[src/rtl/piso_shift_tx.sv]
// +----------------------------------------------------------------------------+
// | piso_shift_tx : parallel-in serial-out transmitter, MSB first, with shift   |
// |                 strobe for a downstream left-shifting receive register.     |
// | Optional: PIS_TX_PARITY_EN appends one even-parity bit per frame.           |
// | Revision: 1.0  initial release                                              |
// +----------------------------------------------------------------------------+
`default_nettype none

module piso_shift_tx #(
  parameter int REG_SIZE = 4
) (
  input  logic                clk,
  input  logic                clr,
  input  logic [REG_SIZE-1:0] x,
  input  logic                load,
  output logic                ready,
  output logic                sout,
  output logic                shl,
  output logic                busy,
  output logic                done
);

  localparam int C_CNT_W = (REG_SIZE > 2) ? $clog2(REG_SIZE) : 1;
  localparam logic [C_CNT_W-1:0] C_CNT_LAST = C_CNT_W'(REG_SIZE - 1);
`ifndef PIS_TX_PARITY_EN
  localparam logic [C_CNT_W-1:0] C_CNT_PEN  = C_CNT_W'(REG_SIZE - 2);
`endif

  typedef enum logic [1:0] {
    IDLE  = 2'd0,
    SHIFT = 2'd1
`ifdef PIS_TX_PARITY_EN
    ,PAR  = 2'd2
`endif
  } state_t;

  state_t              state_q, state_d;
  logic [REG_SIZE-1:0] sr_q, sr_d;
  logic [C_CNT_W-1:0]  cnt_q, cnt_d;
  logic                sout_q, sout_d;
  logic                shl_q, shl_d;
  logic                busy_q, busy_d;
  logic                done_q, done_d;
`ifdef PIS_TX_PARITY_EN
  logic                par_q, par_d;
`endif
  logic                w_accept;

  // A new word may be taken while the frame's final bit is on the line,
  // which is what makes back-to-back frames gapless.
  always_comb begin
    ready = 1'b0;
    unique case (state_q)
      IDLE:    ready = 1'b1;
`ifdef PIS_TX_PARITY_EN
      SHIFT:   ready = 1'b0;
      PAR:     ready = 1'b1;
`else
      SHIFT:   ready = (cnt_q == C_CNT_LAST);
`endif
      default: ready = 1'b0;
    endcase
  end

  assign w_accept = load & ready;

  // The serial outputs are registered, so each edge loads the bit that will
  // be presented during the following cycle; sr holds the bits still to go.
  always_comb begin
    state_d = state_q;
    sr_d    = sr_q;
    cnt_d   = cnt_q;
    sout_d  = 1'b0;
    shl_d   = 1'b0;
    busy_d  = 1'b0;
    done_d  = 1'b0;
`ifdef PIS_TX_PARITY_EN
    par_d   = par_q;
`endif
    if (w_accept) begin
      state_d = SHIFT;
      sr_d    = {x[REG_SIZE-2:0], 1'b0};
      cnt_d   = '0;
      sout_d  = x[REG_SIZE-1];
      shl_d   = 1'b1;
      busy_d  = 1'b1;
`ifdef PIS_TX_PARITY_EN
      par_d   = ^x;
`endif
    end else begin
      unique case (state_q)
        SHIFT: begin
          if (cnt_q != C_CNT_LAST) begin
            sr_d   = {sr_q[REG_SIZE-2:0], 1'b0};
            cnt_d  = cnt_q + C_CNT_W'(1);
            sout_d = sr_q[REG_SIZE-1];
            shl_d  = 1'b1;
            busy_d = 1'b1;
`ifndef PIS_TX_PARITY_EN
            done_d = (cnt_q == C_CNT_PEN);
`endif
          end else begin
`ifdef PIS_TX_PARITY_EN
            state_d = PAR;
            sout_d  = par_q;
            shl_d   = 1'b1;
            busy_d  = 1'b1;
            done_d  = 1'b1;
`else
            state_d = IDLE;
            cnt_d   = '0;
`endif
          end
        end
`ifdef PIS_TX_PARITY_EN
        PAR: begin
          state_d = IDLE;
          cnt_d   = '0;
        end
`endif
        default: state_d = IDLE;
      endcase
    end
  end

  always_ff @(posedge clk) begin
    if (clr) begin
      state_q <= IDLE;
      sr_q    <= '0;
      cnt_q   <= '0;
      sout_q  <= 1'b0;
      shl_q   <= 1'b0;
      busy_q  <= 1'b0;
      done_q  <= 1'b0;
`ifdef PIS_TX_PARITY_EN
      par_q   <= 1'b0;
`endif
    end else begin
      state_q <= state_d;
      sr_q    <= sr_d;
      cnt_q   <= cnt_d;
      sout_q  <= sout_d;
      shl_q   <= shl_d;
      busy_q  <= busy_d;
      done_q  <= done_d;
`ifdef PIS_TX_PARITY_EN
      par_q   <= par_d;
`endif
    end
  end

  assign sout = sout_q;
  assign shl  = shl_q;
  assign busy = busy_q;
  assign done = done_q;

endmodule

`default_nettype wire
[config.mk]
export PLATFORM = ihp-sg13g2
export DESIGN_NAME = piso_shift_tx
export DESIGN_NICKNAME = d
export VERILOG_FILES = /design/src/rtl/piso_shift_tx.sv
export SDC_FILE = /design/constraint.sdc
export NUM_CORES = 1
export LEC_CHECK = 0
export BUFFER_PORTS_ARGS = -buffer_cell sg13g2_buf_4
export CORE_AREA = 18 18 81 84
export CTS_BUF_LIST = sg13g2_buf_8
export DETAILED_ROUTE_END_ITERATION = 7
export DIE_AREA = 0 0 99 102
export GPL_ROUTABILITY_DRIVEN = 0
export MAX_ROUTING_LAYER = Metal4
export PLACE_DENSITY = 0.44
export RECOVER_POWER = 50
export SETUP_SLACK_MARGIN = 0.1
export SYNTH_ARGS = -nofsm -noshare
export SYNTH_HDL_FRONTEND = slang
export SYNTH_SLANG_ARGS = --single-unit
export TNS_END_PERCENT = 50
[constraint.sdc]
create_clock -name clk -period 0.8 [get_ports clk]
set_input_delay 0.08 -clock clk [delete_from_list [all_inputs] [get_ports clk]]
set_output_delay 0.08 -clock clk [all_outputs]
set_load 0.02 [all_outputs]
==> run summary, run 1 <==
The flow ran to the end, and the final reports show no timing, DRC or antenna violations. TritonCTS built the clock tree. The final design instance area without fill is 1030 sq um. After synthesis the cells add up to 758 sq um. The largest incremental delay on the critical path was 0.21 ns; the depth of the CTS H-tree was 1. The final route contains 323 vias.

The most common library cell in the layout ignoring fill and taps was tiehi. For the aggregate routed wire length, the log shows 1280 microns. The tools report the number of pins exceeding their max-slew limit in the final report as 0. The number of routed nets with antenna violations was 0. No sink is reached through more buffers than the 2 on the longest clock path. The kind of launch point of the worst setup path is a register. Critical-path cell with the highest stage delay: dfrbpq_1.

The detailed-router iteration count before antenna repair was 4; the number of endpoints with negative hold slack in the final report was 0. In this run, CTS created clock tree buffers numbering 3. The number of tap instances came out at 0. Yosys attributes the largest share of cell area to dfrbpq_1 58%, a21oi_1 9.6%, a221oi_1 5.7%.

For the number of buffers inserted for hold repair after clock tree synthesis, the log shows 0. The area overhead of the layout relative to synthesis is 36.4%. The proportion of layout cells with a drive suffix above 1 is 22.1%, and the row count is 17. The path class of the tightest hold or removal check is primary input to register. For the number of sinks handled by clock tree synthesis, the log shows 9.

Number of antenna violations at the first check in global routing: 0. The number of different library cells used by synthesis comes to 16. Entering global routing, the biggest net connects 9 pins.

STA classifies the critical path endpoint as an output pin. The relative slew slack is 95.2%, and the share of the clock period used by the worst path after layout is 83.4%. The number of global-route vias before repair came out at 355.

The startpoint of the worst hold path was clr. In this run the power density over the cells is 1100 nW/um^2. Data arrives at the worst endpoint at 0.59 ns. Setup repair after global routing left no endpoint under its margin.

Clock latency on the worst-skew pair, taken at its later pin, is 0.12 ns. The run gives 0.000987 ns as the largest clock skew in the final design. Sequential cells were found to cover 58.1% of the synthesized design area. Cell type group with the largest total delay on the critical path: flip-flops.

The buffers plus inverters on the worst setup path came out at 1. VDD sags by at most 0.00736 V. The count of synthesis-stage warnings from yosys was 1. Routed length on Metal2: 664 microns. The tools report the total of endpoints with negative setup slack in the final report as 0.

Static timing analysis puts the maximum clock frequency at 1500 MHz. The routed length on Metal3 was 589 microns. Biggest area consumer among synthesized cells: dfrbpq_1. The maximum fanout along the worst path is 6. The most critical setup path has its startpoint at cnt_q[0]$_SDFFE_PP0P_. 0 antenna diodes ended up in the layout.

For the Metal4 wire length, the log shows 21 microns. The minimum clock period works out to 0.667 ns. Initial DRC count: 17.

For the worst setup path, the data required time is 0.72 ns. The share of the synthesized area in the top cell type was 58.1%; the total negative slack for setup checks was 0 ns. The residual DRC count was 0; the layout net count was 76. The tools report the start of the worst register-to-register path as cnt_q[0]$_SDFFE_PP0P_. The detail-routed net length per standard cell is 18.8 microns. For this run the aggregate overflow at the end of global routing stands at 0. The most numerous cell type found on the critical path is nand2_2. The total die area came out at 10100 sq um. The number of cells produced by synthesis was 43; the transition at the pin with the smallest max-transition slack was 0.120 ns. The number of max-fanout violations in the final report is 0.

In this run the standard cell core region covers 4010 sq um. Routed via count divided by cell count: 4.75. The wire length of the first global-routing pass came out at 2070 microns.

Input and output buffers added on the ports amount to 11. In this run the vertical extent of the chip is 102 microns. Counting flops and latches in the post-synthesis netlist gives 9.

The clock input transition at the sequential cells of the worst setup and hold paths was 0.02 ns. The tree is rooted in a buf_8. In the global route stage, overall resource usage came out at 2.78%. The die is 99 microns wide. The tool flagged a number of max-cap violations equal to 0.

In the layout the commonest cells are 9 x tiehi, 8 x a21oi_1, 8 x buf_1, 7 x dfrbpq_1, 7 x buf_4. 12 I/O pins were placed. The initial utilization of the core area, before any placement, comes to 18.9%.

Traced cell by cell, the critical path runs through nand2_2, nand2_2, buf_4. The HPWL after detailed placement is 1010 microns. For the area after detailed placement, the log shows 962 sq um. The worst setup path is of the register to output pin kind. A synthesized cell averages 17.6 sq um. Fill cells in the final layout number 288. For the leakage power, the log shows 0.189 uW.
path summary, 6_finish.rpt:
check,endpoint,slack (ns),cells after the start
worst max-delay path,ready,0.13,3
worst min-delay path,cnt_q[0]$_SDFFE_PP0P_,0.12,2
worst max register to register,sr_q[1]$_SDFFE_PP0P_,0.13,3
worst min register to register,cnt_q[1]$_SDFFE_PP0P_,0.29,1
flip-flops by register name (all words and copies together) (netlist names):
signal	flops
sr_q	3
done	1
cnt_q	2
busy	1
state_q	1
sout	1
cell families after synthesis:
group                  count (synthesis)  synth area share (%)
and+or+nand+nor                       15                  17.2
AOI/OAI and AO/OA                     11                  15.3
DFF                                    9                  58.1
buffers and inverters                  6                  5.98
muxes                                  1                  2.39
other                                  1                 0.957
worst register-to-register path, stage by stage, from the launching register on:
cell	delay (ns)
dfrbpq_1	0.21
nand2_2	0.07
buf_1	0.10
a221oi_1	0.15
per-stage QoR:
| stage | power, uW | hold slack [ns] | setup WS [ns] | cells | utilization [%] |
|---|---|---|---|---|---|
| after floorplan | 703 | 0.188 | 0.139 | 51 | - |
| final | 1130 | 0.116 | 0.133 | 68 | 25.8 |
| after global routing | 1180 | 0.125 | 0.0916 | 68 | 25.8 |
| after detailed placement | 744 | 0.250 | 0.116 | 61 | 24.0 |
| after CTS | 1160 | 0.117 | 0.116 | 68 | 26.5 |
| after global placement | 745 | 0.246 | 0.124 | 61 | 24.0 |
cells in the mapped netlist, drive strengths merged:
| library cell | count |
|---|---|
| a21oi | 8 |
| a221oi | 3 |
| and2 | 2 |
| buf | 2 |
| dfrbpq | 9 |
| inv | 4 |
| mux2 | 1 |
| nand2 | 6 |
| nor2 | 1 |
| nor2b | 3 |
| nor3 | 2 |
| or2 | 1 |
| tiehi | 1 |
metal layers:
metal | part of all wire (%) | track usage [%] | vias up
Metal4 | 1.6 | 0 | 0
Metal3 | 46 | 3.34 | 5
Metal5 | 0 | - | -
Metal2 | 52 | 4.84 | 126
Metal1 | - | - | 192
power breakdown:
group | switching [uW] | internal [uW]
Sequential | 11.3 | 641
Combinational | 42.9 | 42.0
Clock | 118 | 279
final cells by class:
cell class | count | area (sq um) | area share, %
inverters | 4 | 23.6 | 2.28
tie cells | 9 | 65.3 | 6.32
clock inverters | 1 | 5.44 | 0.526
repair buffers | 15 | 160 | 15.4
multi-input cells | 27 | 265 | 25.6
clock buffers | 3 | 70.8 | 6.84
flip-flops and latches | 9 | 445 | 43.0
what timing repair did:
item / CTS / global route
gates cloned: 0 / 0
pin swaps: 2 / 0
setup endpoints to repair: 1 / 3
gates resized for setup: 1 / 2
setup buffers: 3 / 0
(Power assumes the default switching activity.)
==> inputs of run 2 (changes only) <==
Settings changed: ABC_AREA from default to 1, PLACE_DENSITY 0.44 to 0.45.
==> run 2 against run 1 <==
Clock skew hardly changed. Largest power group unchanged. Synthesized cell count is 9.3% higher. Worst hold slack worse by 0.011 ns. Clock power is 4% higher. Register-to-register slack worse by 0.04 ns. Utilization is 1.2 points higher. Critical path depth is 3 higher. Die area stayed put. Non-clock buffer count is 1 higher. Global-route usage stayed put. Setup slack worse by 0.037 ns.
==> run summary, run 2 <==
The run finished with clean final reports. Metal2 is the most crowded layer. At the worst endpoint, the required time is 0.81 ns.

The cell type group with the largest total delay on the critical path was simple AND/OR/NAND/NOR gates. In this run the biggest area consumer among cell types represents 56.3% of the synthesized area. Power spread over the standard cell area amounts to 1060 nW/um^2. The combinational fraction of design power is 8.0%.

After detailed routing, the Metal4 layer carries 0 microns of wire. Of the cells placed in the final design, the portion with a size suffix greater than 1 is 31.1%. The HPWL after detailed placement is 994 microns. In the final design database the tool counted 82 nets. Setup violations remaining at the end of the flow were counted as 0. The count of synthesis-stage warnings from yosys came out at 1. Setup repair after global routing could not meet its margin everywhere. Between clock sinks in the finished design, the worst skew comes to 0.00113 ns. Measured against its own limit, the worst slew margin works out to 94.4%. The Metal3 track utilization from global routing was 3.79%.

The aggregate routed wire length came out at 1300 microns. In the global route stage, overall resource usage came out at 2.78%. Overall power consumption after layout is estimated at 1150 uW. The hold slack was 0.104 ns; the leakage power was 0.186 uW. Dividing the detail-routed via count by the number of cells gives 4.57. Transition at the pin with the smallest max-transition slack: 0.140 ns.

By count the netlist is led by 9 x dfrbpq_1, 7 x nand2_1, 5 x nand2_2. In this run, synthesis produced a sequential element count of 9. The share of the core filled with cells was 27.0%.

The register with the most flip-flops in the layout has 3 of them. The first detailed-routing pass took 3 iterations. Of the total power, the share spent switching nets is 16.5%. The logs give 0 for the number of buffers inserted for hold repair after clock tree synthesis and 1 for the depth of the CTS H-tree. Along the worst path, the maximum fanout reaches 4. Among all stages on the critical path, the largest delay is contributed by dfrbpq_1.

From left edge to right edge, the die measures 99 microns. The logs give 958 uW for the cell-internal power and 19.5% for the effective utilization at floorplan. The multi-input combinational cells in the finished layout cover a total of 301 sq um. The most instantiated flip-flop cell in the synthesis netlist was dfrbpq_1.

Entering global routing, the biggest net connects 7 pins. Summed over all nets, the switching power comes to 190 uW. The initial DRC count was 36; the total number of vias was 338. The cell sitting at the root of the clock tree is a buf_8.

In the final layout, the registers with the most flip-flops are sr_q: 3 flops, cnt_q: 2 flops. TritonCTS built the clock tree. For the I/O pin count, the log shows 12. The filler cells instantiated in the layout total 283. Yosys attributes the largest share of cell area to dfrbpq_1 56%, nand2_2 6.9%, nand2_1 6.5%.

The overflow left after global routing came out at 0. After detailed routing, the average wire length per cell comes to 17.6 microns. The clock network accounts for 35.9% of the total power.

By startpoint and endpoint, the worst setup path is classified as register to register. The path class of the tightest hold or removal check is primary input to register. Residual DRC count: 0.

The buffers plus inverters on the worst setup path came out at 1. The number of pins exceeding their max-slew limit in the final report was 0. The number of antenna violations at the first check in global routing came out at 0. In the layout the commonest cells are 9 x tiehi, 8 x buf_1, 7 x nand2_1, 7 x dfrbpq_1, 7 x buf_4. The count of cell types in the netlist was 17.

The most common library cell in the layout ignoring fill and taps is tiehi. The tools report the number of endpoints with negative hold slack in the final report as 0. In the final timing run, aggregate negative setup slack is 0 ns.

The count of buffers inserted at the top-level ports is 11, and the sequential group share of total power is 56.1%. The routed design could run at a clock period as short as 0.704 ns. Summed over all instances, the cell type with the most area after synthesis is dfrbpq_1. The detail route stage leaves a number of antenna-violating nets equal to 0.

Post-synthesis area per instance: 16.7 sq um. Data arrival time of the worst path: 0.71 ns. After floorplanning, the core was divided into 17 placement rows. The die covers 10100 sq um.

For this run, global-route usage on Metal4 was measured as 0%. Routed length on Metal2: 668 microns. The worst-case vdd ir drop is 0.00392 V.

The deepest clock path buffer count came out at 2. The area of the mapped netlist was 784 sq um. The insertion delay to the later sink of the worst-skew pair came out at 0.12 ns. Wire segments on Metal3 add up to 630 microns in the final route. Placeable core region: 4010 sq um. Sequential elements use 56.3% of the synthesized area. The area overhead of the layout relative to synthesis was 38.2%.

The most frequently used cell type in the post-synthesis netlist was dfrbpq_1. The tree built by TritonCTS fans out to 9 sinks. The share of the clock period used by the worst path after layout was 88.0%; the total CTS buffers was 3. STA classifies the critical path startpoint as a register. The nature of the critical path endpoint was a register. The logs give 0 for the number of tap instances and 47 for the number of cells produced by synthesis. The logs give 4.28% for the Metal2 track demand over resource and 2060 microns for the wire length of the first global-routing pass. The number of global-route vias before repair was 342; the reported max-cap violation count was 0. Ranked by flip-flop count, first place goes to sr_q.

Derived from the worst setup path, the maximum achievable clock frequency is 1420 MHz. The register area came out at 445 sq um. The signal on the critical path passes through nand2_2, nand2_2, buf_2, nand3_1, nor2b_1, nor2b_1. The run gives 0 as the number of max-fanout violations in the final report.

From bottom edge to top edge, the die measures 102 microns. The largest incremental delay on the critical path is 0.18 ns. The repair_antennas step left the layout with diodes totalling 0. Clock input transition at the sequential cells of the worst setup and hold paths: 0.03 ns.
-- run 2: cells by family after synthesis --
group           synth area share (%)
flops                           56.3
buf+inv                         4.40
other cells                    0.926
xor+xnor                        1.85
compound gates                  4.17
simple gates                    32.4
-- run 2: area by class of cell --
cell class                 count  share of cell area (%)
clock inverter                 1                   0.503
sequential                     9                    41.0
multi-input combinational     32                    27.8
tie                            9                    6.03
timing repair buffer          16                    15.6
inverter                       4                    2.51
clock buffer                   3                    6.53
-- run 2: routing by layer --
layer | part of all wire [%] | vias to the layer above
Metal1 | - | 203
Metal2 | 51 | 135
Metal3 | 48 | 0
Metal4 | 0 | 0
Metal5 | 0 | -
-- run 2: worst reg2reg max path: cells and delay by family, from the launching register on --
kind / cells / stage delay, ns
simple gates: 5 / 0.31
buf+inv: 1 / 0.09
flops: 1 / 0.18
-- run 2: final timing paths --
kind	start	to	depth (start not counted)	slack (ns)
setup / recovery	cnt_q[1]$_SDFFE_PP0P_	sr_q[2]$_SDFFE_PP0P_	6	0.1
hold / removal	clr	sr_q[1]$_SDFFE_PP0P_	2	0.10
setup reg to reg	cnt_q[1]$_SDFFE_PP0P_	sr_q[2]$_SDFFE_PP0P_	6	0.1
hold reg to reg	state_q[0]$_SDFFE_PP0P_	done$_SDFF_PP0_	2	0.30
-- run 2: through the flow --
stage,instance area (sq um),cells,worst slack (ns)
6_report,1080,74,0.0959
5_1_grt,1080,74,0.0370
4_1_cts,1100,72,0.0874
3_5_place_dp,994,65,0.0567
3_3_place_gp,994,65,0.0613
2_1_floorplan,842,55,0.105
-- run 2: power groups by stage --
stage	Combinational [uW]	Clock [uW]	Sequential (uW)
finish	91.4	412	644
global route	101	438	646
CTS	94.8	415	644
detailed placement	89.9	0	649
global placement	90.8	0	649
floorplan	46.3	0	650
-- run 2: timing repair --
| action | 4_1_cts | 5_1_grt |
|---|---|---|
| setup buffers | 3 | 2 |
| endpoints found under the setup margin | 6 | 9 |
| pin swaps | 1 | 2 |
| resized for setup | 2 | 1 |
